The PDK used here is ASAP7 with modified .lib files: the timing, capacitance and power values were changed, while the .lef, .gds and wire RC files are unchanged. All results below are for the modified .lib, and differ from what the original PDK gives.

File: src/rtl/uart_program_loader_if.sv
// Byte-stream and instruction-memory write bundle for the program loader.
// Ports:
//   rx_data / rx_data_ready : received byte and its single-cycle valid pulse
//   mem_we / mem_addr / mem_wdata : one-cycle full-word write to instruction memory
// The master modport is the loader side; the slave modport is the UART/memory side.
interface uart_program_loader_if #(
    parameter int unsigned ADDR_W = 10
);
    logic [7:0]        rx_data;
    logic              rx_data_ready;
    logic              mem_we;
    logic [ADDR_W-1:0] mem_addr;
    logic [31:0]       mem_wdata;

    modport master (
        input  rx_data,
        input  rx_data_ready,
        output mem_we,
        output mem_addr,
        output mem_wdata
    );

    modport slave (
        output rx_data,
        output rx_data_ready,
        input  mem_we,
        input  mem_addr,
        input  mem_wdata
    );
endinterface

File: src/rtl/uart_program_loader.sv
// Parses a framed UART byte stream (sync, LE 16-bit word count, LE 32-bit words,
// XOR checksum) and issues one word write per assembled instruction.
// Ports:
//   clk_100MHz, rst_n : clock, async active-low reset
//   enable            : loader mode; low forces IDLE
//   bus               : rx byte input and memory write output (master side)
//   busy/done/error   : frame in progress / last frame good (sticky) / last frame aborted (sticky)
//   error_code        : 0 none, 1 checksum, 2 timeout, 3 overflow
//   words_loaded      : words written in the current or last frame
module uart_program_loader #(
    parameter int unsigned ADDR_W      = 10,
    parameter int unsigned TIMEOUT_CYC = 1000000,
    parameter logic [7:0]  SYNC_BYTE   = 8'hA5
) (
    input  logic                  clk_100MHz,
    input  logic                  rst_n,
    input  logic                  enable,
    uart_program_loader_if.master bus,
    output logic                  busy,
    output logic                  done,
    output logic                  error,
    output logic [1:0]            error_code,
    output logic [ADDR_W:0]       words_loaded
);

    localparam int unsigned TMO_W    = (TIMEOUT_CYC > 1) ? $clog2(TIMEOUT_CYC) : 1;
    localparam logic [TMO_W-1:0] TMO_LAST = TMO_W'(TIMEOUT_CYC - 1);
    localparam logic [16:0] MAX_CNT  = 17'(2 ** ADDR_W);

    localparam logic [1:0] EC_NONE = 2'd0;
    localparam logic [1:0] EC_CSUM = 2'd1;
    localparam logic [1:0] EC_TMO  = 2'd2;
    localparam logic [1:0] EC_OVF  = 2'd3;

    typedef enum logic [2:0] {IDLE, CNT_LO, CNT_HI, DATA, CSUM, DONE, ERR} state_t;

    state_t            state_q, state_d;
    logic [15:0]       cnt_q, cnt_d;
    logic [7:0]        csum_q, csum_d;
    logic [1:0]        lane_q, lane_d;
    logic [23:0]       wbuf_q, wbuf_d;
    logic [TMO_W-1:0]  tmo_q, tmo_d;
    logic              mem_we_q, mem_we_d;
    logic [ADDR_W-1:0] mem_addr_q, mem_addr_d;
    logic [31:0]       mem_wdata_q, mem_wdata_d;
    logic              busy_q, busy_d;
    logic              done_q, done_d;
    logic              error_q, error_d;
    logic [1:0]        ecode_q, ecode_d;
    logic [ADDR_W:0]   words_q, words_d;

    logic              in_frame_c;
    logic [15:0]       cnt_new_c;

    // State and datapath registers
    always_ff @(posedge clk_100MHz or negedge rst_n) begin
        if (!rst_n) begin
            state_q     <= IDLE;
            cnt_q       <= '0;
            csum_q      <= '0;
            lane_q      <= '0;
            wbuf_q      <= '0;
            tmo_q       <= '0;
            mem_we_q    <= 1'b0;
            mem_addr_q  <= '0;
            mem_wdata_q <= '0;
            busy_q      <= 1'b0;
            done_q      <= 1'b0;
            error_q     <= 1'b0;
            ecode_q     <= EC_NONE;
            words_q     <= '0;
        end else begin
            state_q     <= state_d;
            cnt_q       <= cnt_d;
            csum_q      <= csum_d;
            lane_q      <= lane_d;
            wbuf_q      <= wbuf_d;
            tmo_q       <= tmo_d;
            mem_we_q    <= mem_we_d;
            mem_addr_q  <= mem_addr_d;
            mem_wdata_q <= mem_wdata_d;
            busy_q      <= busy_d;
            done_q      <= done_d;
            error_q     <= error_d;
            ecode_q     <= ecode_d;
            words_q     <= words_d;
        end
    end

    // Frame parser: next state and register updates
    always_comb begin
        state_d     = state_q;
        cnt_d       = cnt_q;
        csum_d      = csum_q;
        lane_d      = lane_q;
        wbuf_d      = wbuf_q;
        tmo_d       = tmo_q;
        mem_we_d    = 1'b0;
        mem_addr_d  = mem_addr_q;
        mem_wdata_d = mem_wdata_q;
        done_d      = done_q;
        error_d     = error_q;
        ecode_d     = ecode_q;
        words_d     = words_q;
        cnt_new_c   = {bus.rx_data, cnt_q[7:0]};
        in_frame_c  = (state_q == CNT_LO) || (state_q == CNT_HI) ||
                      (state_q == DATA)   || (state_q == CSUM);

        if (!enable) begin
            state_d = IDLE;
        end else begin
            unique case (state_q)
                IDLE, DONE, ERR: begin
                    if (bus.rx_data_ready && (bus.rx_data == SYNC_BYTE)) begin
                        state_d = CNT_LO;
                        done_d  = 1'b0;
                        error_d = 1'b0;
                        ecode_d = EC_NONE;
                        words_d = '0;
                        csum_d  = '0;
                        lane_d  = '0;
                        tmo_d   = '0;
                    end
                end
                CNT_LO: begin
                    if (bus.rx_data_ready) begin
                        cnt_d[7:0] = bus.rx_data;
                        csum_d     = csum_q ^ bus.rx_data;
                        state_d    = CNT_HI;
                    end
                end
                CNT_HI: begin
                    if (bus.rx_data_ready) begin
                        cnt_d  = cnt_new_c;
                        csum_d = csum_q ^ bus.rx_data;
                        if (17'(cnt_new_c) > MAX_CNT) begin
                            state_d = ERR;
                            error_d = 1'b1;
                            ecode_d = EC_OVF;
                        end else if (cnt_new_c == 16'd0) begin
                            state_d = CSUM;
                        end else begin
                            state_d = DATA;
                        end
                    end
                end
                DATA: begin
                    if (bus.rx_data_ready) begin
                        csum_d = csum_q ^ bus.rx_data;
                        lane_d = lane_q + 2'd1;
                        unique case (lane_q)
                            2'd0: wbuf_d[7:0]   = bus.rx_data;
                            2'd1: wbuf_d[15:8]  = bus.rx_data;
                            2'd2: wbuf_d[23:16] = bus.rx_data;
                            default: begin
                                // Lane 3 completes the word: write it next cycle at the current index
                                mem_we_d    = 1'b1;
                                mem_addr_d  = words_q[ADDR_W-1:0];
                                mem_wdata_d = {bus.rx_data, wbuf_q};
                                words_d     = words_q + (ADDR_W+1)'(1);
                                if ((16'(words_q) + 16'd1) == cnt_q) begin
                                    state_d = CSUM;
                                end
                            end
                        endcase
                    end
                end
                CSUM: begin
                    if (bus.rx_data_ready) begin
                        if (bus.rx_data == csum_q) begin
                            state_d = DONE;
                            done_d  = 1'b1;
                        end else begin
                            state_d = ERR;
                            error_d = 1'b1;
                            ecode_d = EC_CSUM;
                        end
                    end
                end
                default: state_d = IDLE;
            endcase

            // Inter-byte timeout; a byte on the expiry cycle takes priority
            if (in_frame_c) begin
                if (bus.rx_data_ready) begin
                    tmo_d = '0;
                end else if (tmo_q == TMO_LAST) begin
                    state_d = ERR;
                    error_d = 1'b1;
                    ecode_d = EC_TMO;
                end else begin
                    tmo_d = tmo_q + TMO_W'(1);
                end
            end
        end

        busy_d = (state_d == CNT_LO) || (state_d == CNT_HI) ||
                 (state_d == DATA)   || (state_d == CSUM);
    end

    assign bus.mem_we    = mem_we_q;
    assign bus.mem_addr  = mem_addr_q;
    assign bus.mem_wdata = mem_wdata_q;
    assign busy          = busy_q;
    assign done          = done_q;
    assign error         = error_q;
    assign error_code    = ecode_q;
    assign words_loaded  = words_q;

endmodule

File: src/flat_wrapper.sv
// flat-port wrapper written by rule: the top's interface ports become plain ports
module uart_program_loader_flat 
#(
    parameter int unsigned ADDR_W      = 10,
    parameter int unsigned TIMEOUT_CYC = 1000000,
    parameter logic [7:0]  SYNC_BYTE   = 8'hA5
)
  (clk_100MHz, rst_n, enable, busy, done, error, error_code, words_loaded, bus_rx_data, bus_rx_data_ready, bus_mem_we, bus_mem_addr, bus_mem_wdata);
  uart_program_loader_if #(.ADDR_W(ADDR_W)) bus_i ();
  input  logic clk_100MHz;
  input  logic rst_n;
  input  logic enable;
  output logic busy;
  output logic done;
  output logic error;
  output logic [1:0] error_code;
  output logic [ADDR_W:0] words_loaded;
  input wire logic [$bits(bus_i.rx_data)-1:0] bus_rx_data;
  input wire logic [$bits(bus_i.rx_data_ready)-1:0] bus_rx_data_ready;
  output wire logic [$bits(bus_i.mem_we)-1:0] bus_mem_we;
  output wire logic [$bits(bus_i.mem_addr)-1:0] bus_mem_addr;
  output wire logic [$bits(bus_i.mem_wdata)-1:0] bus_mem_wdata;
  assign bus_i.rx_data = bus_rx_data;
  assign bus_i.rx_data_ready = bus_rx_data_ready;
  assign bus_mem_we = bus_i.mem_we;
  assign bus_mem_addr = bus_i.mem_addr;
  assign bus_mem_wdata = bus_i.mem_wdata;
  uart_program_loader #(.ADDR_W(ADDR_W), .TIMEOUT_CYC(TIMEOUT_CYC), .SYNC_BYTE(SYNC_BYTE)) u_core (.clk_100MHz(clk_100MHz), .rst_n(rst_n), .enable(enable), .bus(bus_i), .busy(busy), .done(done), .error(error), .error_code(error_code), .words_loaded(words_loaded));
endmodule
File: config.mk
export PLATFORM = asap7
export DESIGN_NAME = uart_program_loader_flat
export DESIGN_NICKNAME = d
export VERILOG_FILES = /design/src/rtl/uart_program_loader_if.sv /design/src/rtl/uart_program_loader.sv /design/src/flat_wrapper.sv
export SDC_FILE = /design/constraint.sdc
export NUM_CORES = 1
export LEC_CHECK = 0
export BUFFER_PORTS_ARGS = -buffer_cell BUFx2_ASAP7_75t_R
export CAP_MARGIN = 20
export CORE_MARGIN = 1.5
export CORE_UTILIZATION = 55
export CORNER = WC
export CTS_BUF_LIST = BUFx8_ASAP7_75t_R
export DETAILED_ROUTE_END_ITERATION = 8
export HOLD_SLACK_MARGIN = 10.0
export PLACE_DENSITY = 0.9
export SETUP_SLACK_MARGIN = 30.0
export SLEW_MARGIN = 40
export SYNTH_ARGS = -nofsm -noshare
export SYNTH_HDL_FRONTEND = slang
export SYNTH_SLANG_ARGS = --single-unit
export WC_NLDM_LIB_FILES = /design/modified/asap7sc7p5t_AO_RVT_SS_nldm_211120.lib /design/modified/asap7sc7p5t_INVBUF_RVT_SS_nldm_220122.lib /design/modified/asap7sc7p5t_OA_RVT_SS_nldm_211120.lib /design/modified/asap7sc7p5t_SIMPLE_RVT_SS_nldm_211120.lib /design/modified/asap7sc7p5t_SEQ_RVT_SS_nldm_220123.lib
File: constraint.sdc
# times in ps, capacitances in fF
create_clock -name clk_100MHz -period 709 [get_ports clk_100MHz]
set_clock_uncertainty 15 [all_clocks]
set_input_delay 70.9 -clock clk_100MHz [delete_from_list [all_inputs] [get_ports clk_100MHz]]
set_output_delay 70.9 -clock clk_100MHz [all_outputs]
set_load 1 [all_outputs]
File: asap7_excerpts/config.mk
# Excerpt of asap7/config.mk
# The design's config.mk overrides what is set with ?=.
export DONT_USE_CELLS          = *x1p*_ASAP7* *xp*_ASAP7*
export DONT_USE_CELLS          += SDF* ICG*
export IO_PLACER_H             ?= M4
export IO_PLACER_V             ?= M5
export MIN_ROUTING_LAYER       ?= M2
export MIN_CLK_ROUTING_LAYER   ?= M4
export MAX_ROUTING_LAYER       ?= M7
File: asap7_excerpts/tech.lef
# Excerpt of asap7/lef/asap7_tech_1x_201209.lef
LAYER M2
  TYPE ROUTING ;
  DIRECTION HORIZONTAL ;
  WIDTH 0.018 ;
  PITCH 0.045 0.036 ;
END M2
LAYER M3
  TYPE ROUTING ;
  DIRECTION VERTICAL ;
  PITCH 0.036 ;
  WIDTH 0.018 ;
END M3
LAYER M4
  TYPE ROUTING ;
  DIRECTION HORIZONTAL ;
  PITCH 0.048 ;
  WIDTH 0.024 ;
END M4
LAYER M5
  TYPE ROUTING ;
  DIRECTION VERTICAL ;
  PITCH 0.048 ;
  WIDTH 0.024 ;
END M5
LAYER M6
  TYPE ROUTING ;
  DIRECTION HORIZONTAL ;
  PITCH 0.064 ;
  WIDTH 0.032 ;
END M6
LAYER M7
  TYPE ROUTING ;
  DIRECTION VERTICAL ;
  PITCH 0.064 ;
  WIDTH 0.032 ;
  TYPE ROUTING ;
  DIRECTION VERTICAL ;
END M7
# Excerpt of asap7/lef/asap7sc7p5t_28_R_1x_220121a.lef
SITE asap7sc7p5t
  CLASS CORE ;
  SIZE 0.054 BY 0.270 ;
END asap7sc7p5t
File: asap7_excerpts/setRC.tcl
# Excerpt of asap7/setRC.tcl
# kohm/um and fF/um, for estimates until the routed wires are extracted.
set_layer_rc -layer M2 -resistance 4.62311E-02 -capacitance 1.84542E-01
set_layer_rc -layer M3 -resistance 3.63251E-02 -capacitance 1.53955E-01
set_layer_rc -layer M4 -resistance 2.03083E-02 -capacitance 1.89434E-01
set_layer_rc -layer M5 -resistance 1.93005E-02 -capacitance 1.71593E-01
set_layer_rc -layer M6 -resistance 1.18619E-02 -capacitance 1.76146E-01
set_layer_rc -layer M7 -resistance 1.25311E-02 -capacitance 1.47030E-01
set_wire_rc -signal -resistance 3.23151E-02 -capacitance 1.73323E-01
set_wire_rc -clock -resistance 5.13971E-02 -capacitance 1.44549E-01
File: asap7_excerpts/modified/cells.lib
/* modified .lib (not the original values) */
/* An excerpt, not the whole library; the values are the modified ones that the flow read. Cells:
   for some kinds of gate, the type with the most instances after synthesis (run 1). Some cells of
   the worst setup path after layout (run 1) are included. Some of that path's arcs have their delay
   table, with only the index points near the path's slews and loads. Where several tables fit an
   arc's edges, the slowest sets its delay; tables that set no delay on this path are left out. The
   other tables are samples, cut to their first index points. Units and nominal conditions, the same
   in each file, are given once. Other cells, attributes and tables are omitted. */
/* /design/modified/asap7sc7p5t_AO_RVT_SS_nldm_211120.lib (modified) */
library (asap7sc7p5t_AO_RVT_SS_nldm_211120) {
  delay_model : table_lookup;
  capacitive_load_unit (1,ff);
  leakage_power_unit : "1pW";
  time_unit : "1ps";
  voltage_unit : "1V";
  nom_voltage : 0.63;
  lu_table_template (delay_template_7x7_x1) {
    variable_1 : input_net_transition;
    variable_2 : total_output_net_capacitance;
  }
  cell (AO21x1_ASAP7_75t_R) {
    area : 0.08748;
    leakage_power () {
      value : 2138.06;
    }
    pin (Y) {
      direction : output;
      function : "(A1 * A2) + (B)";
      max_capacitance : 46.08;
      timing () {
        related_pin : "A1";
        timing_sense : positive_unate;
        timing_type : combinational;
        cell_rise (delay_template_7x7_x1) {
          index_1 ("5, 10");
          index_2 ("0.72, 1.44");
          values ( \
            "23.7945, 28.8578", \
            "25.0121, 30.0784" \
          );
        }
      }
    }
    pin (A1) {
      direction : input;
      capacitance : 0.442475;
    }
    pin (A2) {
      direction : input;
      capacitance : 0.454297;
    }
    pin (B) {
      direction : input;
      capacitance : 0.455061;
    }
  }
}
/* /design/modified/asap7sc7p5t_INVBUF_RVT_SS_nldm_220122.lib (modified) */
library (asap7sc7p5t_INVBUF_RVT_SS_nldm_211120) {
  lu_table_template (delay_template_7x7_x1) {
    variable_1 : input_net_transition;
    variable_2 : total_output_net_capacitance;
  }
  cell (BUFx2_ASAP7_75t_R) {
    area : 0.0729;
    leakage_power () {
      value : 3790.66;
    }
    pin (Y) {
      direction : output;
      function : "A";
      max_capacitance : 92.16;
      timing () {
        related_pin : "A";
        timing_sense : positive_unate;
        timing_type : combinational;
        cell_fall (delay_template_7x7_x1) {
          index_1 ("40, 80");
          index_2 ("1.44, 2.88");
          values ( \
            "41.9887, 46.8778", \
            "53.6404, 58.8536" \
          );
        }
      }
    }
    pin (A) {
      direction : input;
      capacitance : 0.59767;
    }
  }
  cell (INVx1_ASAP7_75t_R) {
    area : 0.04374;
    leakage_power () {
      value : 1039.52;
    }
    pin (Y) {
      direction : output;
      function : "!A";
      max_capacitance : 46.08;
      timing () {
        related_pin : "A";
        timing_sense : negative_unate;
        timing_type : combinational;
        cell_rise (delay_template_7x7_x1) {
          index_1 ("5, 10");
          index_2 ("0.72, 1.44, 2.88");
          values ( \
            "7.65074, 11.2599, 18.3866", \
            "9.01323, 12.6473, 19.7821" \
          );
        }
      }
    }
    pin (A) {
      direction : input;
      capacitance : 0.561403;
    }
  }
}
/* /design/modified/asap7sc7p5t_OA_RVT_SS_nldm_211120.lib (modified) */
library (asap7sc7p5t_OA_RVT_SS_nldm_211120) {
  lu_table_template (delay_template_7x7_x1) {
    variable_1 : input_net_transition;
    variable_2 : total_output_net_capacitance;
  }
  power_lut_template (power_template_7x7_x1) {
    variable_1 : input_transition_time;
    variable_2 : total_output_net_capacitance;
  }
  cell (OA21x2_ASAP7_75t_R) {
    area : 0.10206;
    leakage_power () {
      value : 6688.42;
    }
    pin (Y) {
      direction : output;
      function : "(A1 * B) + (A2 * B)";
      max_capacitance : 92.16;
      timing () {
        related_pin : "B";
        timing_sense : positive_unate;
        timing_type : combinational;
        when : "(A1 * !A2)";
        cell_fall (delay_template_7x7_x1) {
          index_1 ("10, 20");
          index_2 ("1.44, 2.88");
          values ( \
            "31.1723, 36.4215", \
            "35.5451, 40.7995" \
          );
        }
      }
      internal_power () {
        related_pin : "B";
        when : "(!A1 * A2)";
        rise_power (power_template_7x7_x1) {
          index_1 ("5, 10, 20");
          index_2 ("1.44, 2.88, 5.76");
          values ( \
            "0.132148, 0.137953, 0.143362", \
            "0.130299, 0.1359, 0.141401", \
            "0.127176, 0.132248, 0.137742" \
          );
        }
      }
    }
    pin (A1) {
      direction : input;
      capacitance : 0.564306;
    }
    pin (A2) {
      direction : input;
      capacitance : 0.597216;
    }
    pin (B) {
      direction : input;
      capacitance : 0.584769;
    }
  }
}
/* /design/modified/asap7sc7p5t_SIMPLE_RVT_SS_nldm_211120.lib (modified) */
library (asap7sc7p5t_SIMPLE_RVT_SS_nldm_211120) {
  lu_table_template (delay_template_7x7_x1) {
    variable_1 : input_net_transition;
    variable_2 : total_output_net_capacitance;
  }
  power_lut_template (power_template_7x7_x1) {
    variable_1 : input_transition_time;
    variable_2 : total_output_net_capacitance;
  }
  cell (AND2x2_ASAP7_75t_R) {
    area : 0.08748;
    leakage_power () {
      value : 4900.86;
    }
    pin (Y) {
      direction : output;
      function : "(A * B)";
      max_capacitance : 92.16;
      timing () {
        related_pin : "A";
        timing_sense : positive_unate;
        timing_type : combinational;
        cell_rise (delay_template_7x7_x1) {
          index_1 ("5, 10, 20");
          index_2 ("1.44, 2.88");
          values ( \
            "33.9979, 40.8149", \
            "35.7112, 42.5248", \
            "38.8585, 45.6509" \
          );
        }
      }
    }
    pin (A) {
      direction : input;
      capacitance : 0.425121;
    }
    pin (B) {
      direction : input;
      capacitance : 0.465869;
    }
  }
  cell (NAND2x1_ASAP7_75t_R) {
    area : 0.08748;
    leakage_power () {
      value : 2039.8;
    }
    pin (Y) {
      direction : output;
      function : "(!A) + (!B)";
      max_capacitance : 46.08;
      timing () {
        related_pin : "A";
        timing_sense : negative_unate;
        timing_type : combinational;
        cell_rise (delay_template_7x7_x1) {
          index_1 ("5, 10, 20");
          index_2 ("0.72, 1.44, 2.88");
          values ( \
            "13.5866, 17.8947, 26.3294", \
            "15.079, 19.4241, 27.8938", \
            "18.29, 22.6087, 31.0787" \
          );
        }
      }
      internal_power () {
        related_pin : "B";
        rise_power (power_template_7x7_x1) {
          index_1 ("5, 10");
          index_2 ("0.72, 1.44");
          values ( \
            "0.133157, 0.137322", \
            "0.127688, 0.132904" \
          );
        }
      }
    }
    pin (A) {
      direction : input;
      capacitance : 0.82316;
    }
    pin (B) {
      direction : input;
      capacitance : 0.822755;
    }
  }
  cell (NOR2x1_ASAP7_75t_R) {
    area : 0.08748;
    leakage_power () {
      value : 2826.79;
    }
    pin (Y) {
      direction : output;
      function : "(!A * !B)";
      max_capacitance : 46.08;
      timing () {
        related_pin : "A";
        timing_sense : negative_unate;
        timing_type : combinational;
        cell_rise (delay_template_7x7_x1) {
          index_1 ("5, 10");
          index_2 ("0.72, 1.44, 2.88");
          values ( \
            "17.7098, 23.6154, 35.2977", \
            "19.7825, 25.732, 37.4623" \
          );
        }
      }
    }
    pin (A) {
      direction : input;
      capacitance : 0.940205;
    }
    pin (B) {
      direction : input;
      capacitance : 0.955654;
    }
  }
  cell (OR3x1_ASAP7_75t_R) {
    area : 0.08748;
    leakage_power () {
      value : 2860.14;
    }
    pin (Y) {
      direction : output;
      function : "(A) + (B) + (C)";
      max_capacitance : 46.08;
      timing () {
        related_pin : "C";
        timing_sense : positive_unate;
        timing_type : combinational;
        cell_fall (delay_template_7x7_x1) {
          index_1 ("20, 40, 80, 160");
          index_2 ("0.72, 1.44, 2.88, 5.76");
          values ( \
            "64.3428, 72.017, 84.5665, 106.085", \
            "69.4465, 77.1115, 89.6182, 111.189", \
            "77.6476, 85.6125, 98.4234, 120.203", \
            "88.8981, 97.4101, 110.876, 133.236" \
          );
        }
      }
    }
    pin (A) {
      direction : input;
      capacitance : 0.560163;
    }
    pin (B) {
      direction : input;
      capacitance : 0.521121;
    }
    pin (C) {
      direction : input;
      capacitance : 0.521652;
    }
  }
  cell (TIEHIx1_ASAP7_75t_R) {
    area : 0.04374;
    leakage_power () {
      value : 2.16676;
    }
    pin (H) {
      direction : output;
      function : "1";
    }
  }
  cell (XNOR2x2_ASAP7_75t_R) {
    area : 0.16038;
    leakage_power () {
      value : 5739.93;
    }
    pin (Y) {
      direction : output;
      function : "(A * B) + (!A * !B)";
      max_capacitance : 92.16;
    }
    pin (A) {
      direction : input;
      capacitance : 1.04654;
    }
    pin (B) {
      direction : input;
      capacitance : 0.996198;
    }
  }
  cell (XOR2x2_ASAP7_75t_R) {
    area : 0.16038;
    pin (Y) {
      direction : output;
      function : "(A * !B) + (!A * B)";
      max_capacitance : 92.16;
      timing () {
        related_pin : "B";
        timing_sense : negative_unate;
        timing_type : combinational;
        when : "A";
        cell_rise (delay_template_7x7_x1) {
          index_1 ("20, 40, 80");
          index_2 ("1.44, 2.88");
          values ( \
            "56.4892, 62.8313", \
            "63.5293, 69.8539", \
            "74.0283, 80.337" \
          );
        }
      }
    }
    pin (A) {
      direction : input;
      capacitance : 0.982816;
    }
    pin (B) {
      direction : input;
      capacitance : 1.04534;
    }
  }
}
/* /design/modified/asap7sc7p5t_SEQ_RVT_SS_nldm_220123.lib (modified) */
library (asap7sc7p5t_SEQ_RVT_SS_nldm_220123) {
  lu_table_template (delay_template_7x7) {
    variable_1 : input_net_transition;
    variable_2 : total_output_net_capacitance;
  }
  power_lut_template (passive_power_template_7x1) {
    variable_1 : input_transition_time;
  }
  cell (DFFASRHQNx1_ASAP7_75t_R) {
    area : 0.37908;
    leakage_power () {
      value : 5245.75;
    }
    pin (QN) {
      direction : output;
      function : "IQN";
      max_capacitance : 46.08;
      timing () {
        related_pin : "CLK";
        timing_sense : non_unate;
        timing_type : rising_edge;
        cell_fall (delay_template_7x7) {
          index_1 ("20, 40");
          index_2 ("1.44, 2.88");
          values ( \
            "74.2792, 85.3577", \
            "79.6645, 90.7507" \
          );
        }
      }
    }
    pin (CLK) {
      direction : input;
      capacitance : 0.442662;
      internal_power () {
        when : "(!D * !RESETN * !SETN * !QN)";
        rise_power (passive_power_template_7x1) {
          index_1 ("5, 10, 20");
          values ( \
            "0.233495, 0.231766, 0.229027" \
          );
        }
      }
    }
    pin (D) {
      direction : input;
      capacitance : 0.538367;
    }
    pin (RESETN) {
      direction : input;
      capacitance : 0.718106;
    }
    pin (SETN) {
      direction : input;
      capacitance : 1.04694;
    }
    ff (IQN,IQNN) {
      clear : "!SETN";
      clocked_on : "CLK";
      next_state : "!D";
      preset : "!RESETN";
    }
  }
}
# results with the modified .lib
# After elaboration in Yosys (flattened, before gate mapping)
# Cells that the tools add are included.
classes:
  n_eq_ne: 22
  add_sub_neg: 4
  n_bitwise: 3
  n_lt_le_gt_ge: 1
  mux: 58
  reduce_logical: 26
ops:
  columns: ["operator", "count"]
  rows:
  - ["$mux 20", 5]
  - ["$mux 3", 13]
  - ["$mux 11", 3]
  - ["$pmux 8 s2", 2]
  - ["$reduce_and 4->1", 7]
  - ["$mux 8", 3]
  - ["$mux 2", 11]
  - ["$pmux 11 s2", 1]
  - ["$add 20x1->20 const B", 1]
  - ["$eq 20x20->1 const B", 1]
  - ["$eq 16x16->1", 1]
  - ["$gt 16x11->1 const B", 1]
  - ["$logic_not 16->1", 1]
  - ["$mux 1", 15]
  - ["$pmux 3 s5", 1]
  - ["$add 11x1->12 const B", 1]
  - ["$eq 3x2->1 const B", 4]
  - ["$eq 3x3->1 const B", 4]
  - ["$add 11x1->11 const B", 1]
  - ["$reduce_and 5->1", 2]
  - ["$reduce_or 3->1", 3]
  - ["$eq 8x8->1", 1]
  - ["$eq 8x8->1 const B", 1]
  - ["$ne 2x2->1 const B", 4]
  - ["17 further kinds", 27]
word_totals:
  regBits: 132
  out_inout_bits: 59
  inputBits: 12
  elab_cells: 131

# Logic depth before layout (Yosys ltp)
# Gate-level depths: netlist (run 1).
depth:
  ltp_word: 14
  ltp_mapped: 10
  mapped_depth_nobuf: 8

# Worst setup path before layout (run 1)
# Ideal clock, no wire load.
synth_timing:
  path_type: "register -> register"
  from: "register u_core.words_q[6], in the netlist u_core.words_loaded[6]"
  to: "register u_core.busy_q, in the netlist u_core.busy"
  n_path_buf: 0
  synth_period_minus_slack_ps: 793.2
  setup_slack_ps: -84.2
  required_ps: 667.0
  stages_incl_launch_ff: 9
  arrival_time_ps: 751.2
  path_cell_list: "DFFASRHQNx1 OR4x2 OR3x1 XOR2x2 OR4x1 OR5x1 OA211x2 OR4x1 XOR2x2"
synth_between:
  elab_chain_len: 14
  word_cells_on_any_way: 17
  classes_between: "add/sub: 1; eq/ne: 5; mux: 8; reduce/logical: 3"
synth_rtl:
  columns: ["item", "line", "text"]
  rows:
  - ["start: declaration", "uart_program_loader.sv:50", "logic [ADDR_W:0] words_q, words_d;"]
  - ["start signal: assignment", "uart_program_loader.sv:86", "words_q <= words_d;"]
  - ["$add 11x1->12 (*)", "uart_program_loader.sv:161", "if ((16'(words_q) + 16'd1) == cnt_q) begin"]
  - ["$eq 16x16->1 (*)", "uart_program_loader.sv:161", null]
  - ["$mux 3 (*)", "uart_program_loader.sv:161", null]
  - ["$mux 3 (*)", "uart_program_loader.sv:151", "unique case (lane_q)"]
  - ["$mux 3 (*)", "uart_program_loader.sv:148", "if (bus.rx_data_ready) begin"]
  - ["$pmux 3 s5 (*)", "uart_program_loader.sv:112", "unique case (state_q)"]
  - ["$mux 3", "uart_program_loader.sv:187", "end else if (tmo_q == TMO_LAST) begin"]
  - ["$mux 3", "uart_program_loader.sv:185", "if (bus.rx_data_ready) begin"]
  - ["$mux 3 (*)", "uart_program_loader.sv:184", "if (in_frame_c) begin"]
  - ["$mux 3 (*)", "uart_program_loader.sv:109", "if (!enable) begin"]
  - ["$eq 3x1->1 or $eq 3x2->1 (tied branches)", "uart_program_loader.sv:197", "busy_d = (state_d == CNT_LO) || (state_d == CNT_HI) ||"]
  - ["$logic_or 1x1->1 (2 in a row)", "uart_program_loader.sv:197", null]
  - ["$logic_or 1x1->1 (*)", "uart_program_loader.sv:198", "(state_d == DATA) || (state_d == CSUM);"]
  - ["named net u_core.busy_d", "uart_program_loader.sv:46", "logic busy_q, busy_d;"]
  - ["end signal: assignment", "uart_program_loader.sv:82", "busy_q <= busy_d;"]
  - ["end: declaration", "uart_program_loader.sv:46", null]
# Mark *: on every way through the listed nets, which the timed path passes. The rest lies on a longest branch.
# A chain may end at the register's enable or synchronous reset.

# Final worst setup path (run 1)
layout_timing:
  from: "register u_core.words_q[4], in the netlist u_core.words_loaded[4]"
  to: "register u_core.busy_q, in the netlist u_core.busy"
# The elaborated chain is that of the path after synthesis.

# Use of the excerpt's cells after synthesis (run 1)
synth_cells_by_type:
  columns: ["cell", "count", "area_um2"]
  rows:
  - ["DFFASRHQNx1", 132, 50.039]
  - ["OA21x2", 97, 9.900]
  - ["INVx1", 92, 4.024]
  - ["NAND2x1", 87, 7.611]
  - ["AO21x1", 53, 4.636]
  - ["BUFx2", 38, 2.770]
  - ["NOR2x1", 28, 2.449]
  - ["OR3x1", 26, 2.274]
  - ["AND2x2", 19, 1.662]
  - ["XNOR2x2", 17, 2.726]
  - ["XOR2x2", 7, 1.123]
  - ["TIEHIx1", 1, 0.044]
  - ["other types (17)", 133, 15.090]
  - ["total", 730, 104.349]

# Worst setup path after layout (run 1), arc by arc
# Extracted parasitics: loads include the wires, and delays are computed at the effective capacitance, not at the whole load.
layout_launch:
  path_type: "register -> register"
  launch_clk_at_ps: 99.9
layout_path_arcs:
  columns: ["cell", "pins", "edge_in_out", "input_wire_delay_ps", "input_transition_ps", "fanout", "load_fF", "cell_delay_ps", "out_arrival_ps"]
  rows:
  - ["DFFASRHQNx1", "CLK to QN", "rise to fall", 0.0, 24.2, 4, 2.53, 83.8, 183.6]
  - ["OR4x2", "A to Y", "fall to fall", 0.2, 44.5, 4, 2.67, 108.6, 292.4]
  - ["OR3x1", "C to Y", "fall to fall", 0.4, 48.3, 2, 1.79, 81.9, 374.7]
  - ["BUFx2", "A to Y", "fall to fall", 0.1, 42.4, 2, 1.75, 43.7, 418.5]
  - ["OA21x2", "B to Y", "fall to fall", 0.2, 17.9, 1, 1.32, 34.2, 452.8]
  - ["XNOR2x2", "B to Y", "fall to fall", 0.2, 20.4, 1, 0.62, 42.8, 495.7]
  - ["OR5x1", "C to Y", "fall to fall", 0.1, 15.7, 2, 1.56, 107.4, 603.2]
  - ["OA211x2", "A1 to Y", "fall to fall", 0.3, 49.4, 2, 1.45, 69.1, 672.5]
  - ["OR4x1", "A to Y", "fall to fall", 0.1, 28.1, 1, 1.22, 81.6, 754.2]
  - ["XOR2x2", "B to Y", "fall to rise", 0.2, 39.1, 1, 0.67, 59.8, 814.2]
layout_path_end:
  arrival_time_ps: 814.3
  required_ps: 769.0
  setup_slack_ps: -45.3

# results with the modified .lib
==> impl_metrics.csv, run 1 <==
group,metric,value,unit
setup_path,crit_type,"reg -> reg",
yosys,synth_xor_area_share,3.689,%
clock_tree,cts-htree-levels,4,
placed_design,place.gp.congestion,0.5575,
yosys,syn_inst,730,
sta,finalMaxSlewViolations,0,
run_status,violations,"setup timing",
global_route,grt_start_max_net_pins,86,
sta,fin_crit_sh,106.4,%
clock_tree,clkTransAtPathRegs,24,ps
global_route,grt_util_all_layers,8.889,%
final_layout,drive_gt1_share,32.93,%
setup_path,cpMaxStageDelayCell,"OR4x2",
final_layout,final_util,67.88,%
route,via_per_inst,6.934,
yosys,synth_compound_area_share,21.36,%
yosys,synth_area,104.3,µm²
yosys,yosysSeqAreaShare,47.95,%
placed_design,placedCellCount,1045,
setup_path,cp-start-kind,"register",
placed_design,placed_area,119.4,µm²
die,core-area,185.2,µm²
route,wl_per_cell,1.888,µm
sta,final_hold_viol_count,0,
route,m2Wirelength,730,µm
setup_path,critPathBufInv,1,
clock_tree,cts.path.max_buffers,2,
global_route,grt_pass1_vias,6877,
yosys,synth_largest_area_cell,"DFFASRHQNx1",
power_and_ir_drop,ir_worst_vdd,1.902,mV
yosys,yosysUniqueCellTypes,29,
power_and_ir_drop,p_per_area,4740,nW/µm²
yosys,synth_area_per_cell,0.1429,µm²
final_layout,area_delta_synth_final,20.46,%
sta,slew_headroom,43.75,%
die,die_x,16.77,µm
yosys,synthAdderAreaFrac,0,%
clock_tree,cts_buffers,17,
sta,fmax,1326,MHz
die,initial_utilization,56.35,%
setup_path,crit_family,"simple AND/OR/NAND/NOR gates",
setup_path,end_kind,"register",
sta,post-route-min-period,754.3,ps
final_layout,final_area,125.7,µm²
die,die_h,16.77,µm
yosys,synth.area.top_cells,"DFFASRHQNx1 (48%), OA21x2 (9.5%), NAND2x1 (7.3%)",
clock_tree,clkLatencyLatePin,101,ps
yosys,synthSimpleGateAreaFrac,20.13,%
setup_path,cp_cell_sequence,"OR4x2 > OR3x1 > BUFx2 > OA21x2 > XNOR2x2 > OR5x1 > OA211x2 > OR4x1 > XOR2x2",
route,route.m4.wl,224,µm
yosys,synth-seq-cells,132,
sta,postLayoutSetupSlackWorst,-45.27,ps
setup_path,required,769,ps
clock_tree,cts_tree,"built",
setup_path,crit_fanout,4,
run_status,status,"complete, but fails checks",
placed_design,portBuffers,70,
final_layout,fillers,894,
global_route,grt_pass1_wl,3323,µm
sta,rsz0062_at_grt,"true",
final_layout,stdcell_count,1093,
setup_path,max_stage_delay,109,ps
final_layout,antenna_cells,0,
die,die-area,281.4,µm²
die,rows,50,
route,drc,0,
route,drt_iter0_drc,137,
yosys,yosysWarningCount,1,
clock_tree,clkSinkCount,132,
route,top_layer,"M5",
final_layout,nNetsFinal,993,
global_route,grt_overflow,0,
yosys,synth_comb_area_leader,"compound AO/OA/AOI/OAI gates",
die,io_pins,71,
run,maxCapViolCount,0,
route,wl_m3,1065,µm
clock_tree,root_buffer,"BUFx8",
route,vias,7579,
sta,setup_viol,3,
route,drtPass1Iterations,4,
route,wl,2064,µm
setup_path,worst_ep_arrival_time,814,ps
yosys,netlist.area_leader.share,47.95,%
placed_design,hpwl,1456,µm
power_and_ir_drop,p_leak,2497,nW
hold_path,hp-class,"in -> async",
sta,worst_pin_slew,180.0,ps
route,drtAntennaViolNets,0,
final cells by class:
class                           count  area (µm²)  share of cell area [%]
Sequential cell                   132       50.04                   39.81
Multi-Input combinational cell    464       47.15                   37.51
Timing Repair Buffer              142       11.46                   9.117
Tie cell                          132       5.774                   4.593
Inverter                           92       4.039                   3.213
Clock buffer                       19       3.324                   2.645
Tap cell                          100       2.916                   2.320
Clock inverter                     12      0.9914                  0.7888
layout by cell type, fill, tap and decap left out, types with 7 or more instances in the layout:
cell	instances
BUFx8	20
AND3x1	17
AND4x1	12
TIEHIx1	132
BUFx2	128
INVx1	91
DFFASRHQNx1	132
NAND2x1	87
OAI22x1	11
NOR2x1	28
OR5x1	8
AOI21x1	18
OR3x1	26
OA21x2	97
OAI21x1	22
XOR2x2	7
XNOR2x2	17
AO21x1	53
AND2x2	19
OR4x1	18
OR2x2	7
where the power goes:
| part | internal [mW] | switching, mW | total (mW) |
|---|---|---|---|
| registers | 0.196 | 0.0309 | 0.227 |
| logic | 0.109 | 0.110 | 0.220 |
| clock network | 0.0787 | 0.0699 | 0.149 |
| total | 0.383 | 0.210 | 0.596 |
stage by stage:
| step | setup TNS (ps) | hold slack (ps) | power (mW) | setup slack [ps] |
|---|---|---|---|---|
| after CTS | -70.13 | 19.95 | 0.5926 | -44.26 |
| after detailed placement | -111.3 | 51.20 | 0.4438 | -41.75 |
| after floorplan | -95.37 | 33.87 | 0.4047 | -81.41 |
| final | -80.24 | 15.12 | 0.5958 | -45.27 |
| after global placement | -82.02 | 50.43 | 0.4392 | -35.85 |
| after global routing | -145.4 | 11.69 | 0.6156 | -59.13 |
synth_stat cells:
library cell  number
AO21x1            53
XNOR2x2           17
AOI211x1           2
OR4x1             18
NOR3x1             3
AO221x1            3
NAND2x1           87
DFFASRHQNx1      132
XOR2x2             7
AND3x1            17
AO32x1             1
OAI22x1           11
OR4x2              1
BUFx2             38
BUFx3              2
INVx1             92
NOR2x1            28
OR5x1              8
OR3x1             26
AND4x1            12
BUFx6f             1
AOI21x1           18
OAI21x1           22
OA211x2            5
AND2x2            19
OA21x2            97
TIEHIx1            1
NAND3x1            2
OR2x2              7
metal layers:
layer	vias up	GRT usage, %
M7	-	0
M1	2808	-
M4	65	2.174
M3	511	18.27
M6	0	0
M2	4195	20.84
M5	0	2.032
tightest hold or removal path, cell delays in order:
cell and delay [ps]:
BUFx2 20, BUFx2 25, BUFx8 45
path summary, 6_finish.rpt:
check                                             from                        to  slack, ps  cells after the start
worst max-delay path            u_core.words_loaded[4]               u_core.busy        -45                      9
worst min-delay path                             rst_n    u_core.bus.mem_addr[4]         15                      3
worst max register to register  u_core.words_loaded[4]               u_core.busy        -45                      9
worst min register to register  u_core.bus.mem_addr[1]    u_core.bus.mem_addr[1]         50                      1
max in group asynchronous                        rst_n           u_core.cnt_q[2]        396                      6
min in group clk_100MHz                 bus_rx_data[7]  u_core.bus.mem_wdata[31]         21                      2
registers in the layout, indices dropped and copies added (netlist names):
signal,count
u_core.bus.mem_wdata,32
u_core.lane_q,2
u_core.bus.mem_we,1
u_core.busy,1
u_core.done,1
u_core.words_loaded,11
u_core.cnt_q,16
u_core.tmo_q,20
u_core.error_code,2
u_core.error,1
u_core.state_q,3
u_core.wbuf_q,24
u_core.csum_q,8
u_core.bus.mem_addr,10
cell families (layout without fill, tap and decap cells):
| family | Yosys count | count (layout) |
|---|---|---|
| simple gates | 228 | 228 |
| compound gates | 212 | 212 |
| buf+inv | 133 | 265 |
| flops | 132 | 132 |
| xor+xnor | 24 | 24 |
| other cells | 1 | 132 |
what timing repair did:
action,4_1_cts,5_1_grt
pin swaps,7,8
setup buffers,7,3
hold endpoints to repair,36,19
gates resized for setup,2,0
hold buffers,2,1
setup endpoints to repair,7,10
No activity file was read; power rests on OpenSTA's default activity.
==> run 2, diff against run 1 <==
- CORE_UTILIZATION: 55 -> 54
- CTS_BUF_LIST: BUFx8_ASAP7_75t_R -> unset
- PLACE_DENSITY: 0.9 -> 0.89
- SLEW_MARGIN: 40 -> 10
# results with the modified .lib
==> run 2 against run 1 <==
  * The flow still finishes with violations (setup timing)
  * Register-to-register slack worse by 8 ps
  * First-iteration DRC count up 39%
  * Utilization down 2.2 points
  * Via count down 0.69%
  * Critical path depth down 1
  * Combinational power about the same
  * Setup slack worse by 7.6 ps
  * Maximum frequency down 1.0%
==> impl_metrics.csv, run 2 (synthesis results as in run 1) <==
group,metric,value,unit
run_status,status,"complete, but fails checks",
run_status,violations,"setup timing",
hold_path,holdCritStartpoint,"bus_rx_data[2]",
route,wl_per_cell,1.869,µm
hold_path,hp-class,"in -> reg",
global_route,grt_util_all_layers,8.875,%
power_and_ir_drop,swShare,34.78,%
power_and_ir_drop,p_per_area,4970,nW/µm²
setup_path,required,808,ps
sta,post-route-min-period,761.9,ps
sta,rsz0062_at_grt,"true",
final_layout,nNetsFinal,988,
die,die-area,285.6,µm²
clock_tree,cts-htree-levels,4,
setup_path,cp-start-kind,"register",
sta,fin_crit_sh,107.5,%
setup_path,reg2reg_from,"u_core.words_loaded[4]",
final_layout,antenna_cells,0,
setup_path,worstRegToRegCells,8,
placed_design,portBuffers,70,
setup_path,worst_ep_arrival_time,861,ps
sta,final_hold_viol_count,0,
clock_tree,clkLatencyLatePin,141,ps
clock_tree,cts_buffers,17,
power_and_ir_drop,total_power,0.6240,mW
power_and_ir_drop,power.switching,0.2170,mW
route,drc,0,
hold_path,whs_path_depth,3,
setup_path,crit_type,"reg -> reg",
die,die_x,16.90,µm
final_layout,final_cell_mix,"DFFASRHQNx1 (132), TIEHIx1 (132), BUFx2 (127)",
run,maxCapViolCount,0,
power_and_ir_drop,intPower,0.4045,mW
setup_path,startpoint,"u_core.words_loaded[4]",
global_route,grt_pass1_wl,3313,µm
sta,fmax,1313,MHz
die,core-area,191.1,µm²
clock_tree,cts_tree,"built",
sta,slew_headroom,19.87,%
die,initial_utilization,54.60,%
die,die_h,16.90,µm
setup_path,end_kind,"register",
route,drtPass1Iterations,4,
route,wl,2039,µm
route,drtAntennaViolNets,0,
setup_path,max_stage_delay,114,ps
sta,tns,-111.0,ps
clock_tree,clkTransAtPathRegs,24,ps
setup_path,crit_fanout,5,
final_layout,largest_register_ffs,32,
global_route,grt_overflow,0,
power_and_ir_drop,combPwrFrac,34.9,%
power_and_ir_drop,p_leak,2468,nW
die,io_pins,71,
power_and_ir_drop,p_clk_share,28.8,%
route,drt_iter0_drc,191,
die,rows,51,
sta,finalMaxSlewViolations,0,
placed_design,hpwl,1451,µm
setup_path,cp_cell_sequence,"OR4x2 > OR3x1 > XOR2x2 > OR4x1 > OR5x1 > OA211x2 > OR4x1 > XOR2x2",
power_and_ir_drop,power.share.sequential,36.3,%
placed_design,place.gp.congestion,0.5674,
route,vias,7527,
route,via_per_inst,6.899,
sta,worst_pin_slew,256.4,ps
clock_tree,root_buffer,"BUFx4",
clock_tree,cts.path.max_buffers,2,
clock_tree,clkSinkCount,132,
global_route,grt_pass1_vias,6854,
final_layout,drive_gt1_share,32.66,%
final_layout,final_util,65.69,%
sta,setup_viol,3,
power_and_ir_drop,ir_worst_vdd,1.931,mV
final_layout,area_delta_synth_final,20.30,%
global_route,grt_start_max_net_pins,81,
setup_path,cpMaxStageDelayCell,"OR4x2",
sta,postLayoutSetupSlackWorst,-52.89,ps
run 2: changes by cell type in the layout (fill, tap and decap cells not counted), sizes merged:
cell	change
BUF	-4
run 2: power groups by stage:
stage	logic, mW	clock network [mW]	registers, mW
after floorplan	0.180	0	0.225
final	0.218	0.180	0.226
after detailed placement	0.213	0	0.229
after CTS	0.216	0.181	0.226
after global placement	0.210	0	0.229
after global routing	0.228	0.187	0.228
run 2: per-layer routing:
layer	up-vias	track usage, %	wire (µm)
M1	2799	-	-
M3	530	18.66	1067
M2	4126	20.22	686
M5	0	2.385	53
M6	0	0	0
M4	72	1.967	232
M7	-	0	0
run 2: critical path: cells and delay by family (launching register included):
kind	cells	cell delay [ps]
simple gates	5	460
flops	1	84
compound gates	1	69
xor+xnor	2	109
run 2: layout make-up:
type                       count  area, µm²
clock buffer                  20      3.980
clock inverter                12      1.152
fill                         949      65.57
inverter                      92      4.039
multi-input combinational    464      47.15
sequential                   132      50.04
tap                          102      2.974
tie                          132      5.774
timing repair buffer         137      10.42
run 2: metrics by stage:
step	hold WS [ps]	cell area [µm²]	std cells	setup slack [ps]
after floorplan	33.87	110.1	861	-81.41
after global placement	50.57	118.8	1039	-54.29
after detailed placement	51.44	118.8	1039	-56.44
after CTS	10.00	125.3	1088	-51.26
after global routing	10.15	125.5	1091	-66.22
final	16.45	125.5	1091	-52.89
run 2: path summary, 6_finish.rpt:
| path | endpoint | slack [ps] |
|---|---|---|
| worst max-delay path | u_core.busy | -53 |
| worst min-delay path | u_core.bus.mem_wdata[26] | 16 |
| worst max register to register | u_core.busy | -53 |
| worst min register to register | u_core.bus.mem_addr[2] | 51 |
| max in group asynchronous | u_core.wbuf_q[10] | 575 |
| min in group asynchronous | u_core.bus.mem_addr[3] | 19 |
run 2: repair_timing:
| item | CTS | global route |
|---|---|---|
| endpoints found under the hold margin | 112 | 1 |
| hold buffers | 13 | 1 |
| endpoints found under the setup margin | 6 | 8 |
| setup buffers | 4 | 2 |
| cloned | 0 | 0 |
| pin swaps | 8 | 8 |
==> run 3, diff against run 2 <==
- CORE_UTILIZATION: 54 -> 43
- PLACE_DENSITY: 0.89 -> 0.76
# results with the modified .lib
==> run 3 against run 2 <==
  * The run still ends with setup timing unresolved
  * Sequential share of layout area decreased by 0.86 points
  * Maximum frequency about the same
  * Die area increased by 21%
==> impl_metrics.csv, run 3 (synthesis results as in run 1) <==
group,metric,value,unit
clock_tree,cts-htree-levels,4,
final_layout,final_util,53.61,%
global_route,grt_pass1_wl,3382,µm
final_layout,nNetsFinal,1001,
final_layout,ff_latch_area,50.04,µm²
sta,fin_crit_sh,107.4,%
placed_design,portBuffers,70,
global_route,grt_start_max_net_pins,86,
sta,finalMaxSlewViolations,0,
final_layout,fillers,1199,
die,die_x,18.58,µm
clock_tree,clkTransAtPathRegs,27,ps
route,wl_m3,1064,µm
final_layout,final_cell_mix,"BUFx2 (141), DFFASRHQNx1 (132), TIEHIx1 (132)",
final_layout,antenna_cells,0,
final_layout,drive_gt1_share,33.53,%
sta,final_hold_viol_count,0,
final_layout,stdcell_count,1116,
setup_path,worst_ep_arrival_time,859,ps
global_route,grt_pass1_vias,6855,
sta,rsz0062_at_grt,"true",
final_layout,largest_register_ffs,32,
setup_path,end_kind,"register",
sta,setup_viol,2,
setup_path,crit_type,"reg -> reg",
hold_path,hp-class,"in -> reg",
sta,hold_ws,12.64,ps
clock_tree,cts_buffers,17,
setup_path,cp-start-kind,"register",
placed_design,pre_cts_slack,-60.90,ps
die,initial_utilization,43.60,%
sta,post-route-min-period,761.5,ps
power_and_ir_drop,total_power,0.6250,mW
power_and_ir_drop,p_leak,2520,nW
run,maxCapViolCount,0,
route,drt_iter0_drc,149,
clock_tree,cts_tree,"built",
route,wl,2098,µm
power_and_ir_drop,ir_worst_vdd,2.127,mV
sta,postLayoutSetupSlackWorst,-52.49,ps
clock_tree,clkLatencyLatePin,142,ps
run_status,violations,"setup timing",
die,rows,57,
sta,worst_pin_slew,235.1,ps
placed_design,place.gp.congestion,0.5284,
die,die_h,18.58,µm
route,route.m4.wl,164,µm
sta,slew_headroom,26.52,%
clock_tree,root_buffer,"BUFx4",
route,drc,0,
route,vias,7505,
die,io_pins,71,
die,die-area,345.1,µm²
clock_tree,cts.path.max_buffers,2,
placed_design,placedCellCount,1055,
sta,fmax,1313,MHz
global_route,grt_overflow,0,
clock_tree,clkSinkCount,132,
placed_design,hpwl,1461,µm
global_route,grt_util_all_layers,7.458,%
route,via_per_inst,6.725,
route,m2Wirelength,821,µm
final_layout,area_delta_synth_final,22.96,%
run_status,status,"complete, but fails checks",
route,drtAntennaViolNets,0,
setup_path,required,807,ps
die,core-area,239.3,µm²
route,wl_per_cell,1.880,µm
setup_path,crit_fanout,4,
route,drtPass1Iterations,4,
final_layout,multi_input_area,47.15,µm²
power_and_ir_drop,p_per_area,4871,nW/µm²
final_layout,final_common_cell,"BUFx2",
run 3: changes by cell type in the layout (fill, tap and decap cells not counted), sizes merged:
cell     delta
BUF        +10
CKINVDC     +6
INV         -3
run 3: repair_timing:
action | in CTS | in global routing
hold buffers | 16 | 2
setup buffers | 8 | 3
setup endpoints to repair | 7 | 11
cloned | 0 | 0
pin swaps | 5 | 5
hold endpoints to repair | 71 | 3
run 3: per-stage QoR:
step | TNS (ps) | cell area [µm²]
6_report | -54.11 | 128.3
5_1_grt | -92.71 | 128.3
4_1_cts | -64.68 | 127.9
3_5_place_dp | -74.28 | 119.7
3_3_place_gp | -58.63 | 119.7
2_1_floorplan | -95.37 | 110.1
run 3: final cells by class:
type	instances	area share [%]
clock buffers	17	2.625
multi-input cells	464	36.75
inverters	92	3.148
repair buffers	150	9.057
well taps	114	2.591
flip-flops and latches	132	39.00
tie cells	132	4.500
clock inverters	15	2.330
run 3: worst max-delay path, cell delays in order, from the launching register on:
cell	delay [ps]
DFFASRHQNx1	85
OR4x2	105
OR3x1	82
XOR2x2	50
OR4x1	81
OR5x1	105
OA211x2	71
OR4x1	80
XOR2x2	59
run 3: final timing paths:
kind                       slack, ps                        to                    from  depth (start not counted)
setup / recovery                 -52               u_core.busy  u_core.words_loaded[4]                          8
min in group asynchronous         15           u_core.tmo_q[6]                   rst_n                          4
hold / removal                    13          u_core.csum_q[6]          bus_rx_data[6]                          4
setup reg to reg                 -52               u_core.busy  u_core.words_loaded[4]                          8
hold reg to reg                   51    u_core.bus.mem_addr[0]  u_core.bus.mem_addr[0]                          1
max in group asynchronous        566  u_core.bus.mem_wdata[27]                   rst_n                          4
run 3: report_power, final:
part	leakage [nW]	internal, mW	switching, mW
combinational	1930	0.108	0.110
sequential	408	0.195	0.0300
clock	184	0.0922	0.0866
run 3: routing by layer:
metal	GRT usage (%)	vias up
M1	-	2825
M2	17.62	4240
M3	15.30	377
M4	1.671	61
M5	1.756	2
M6	0	0
M7	0	-
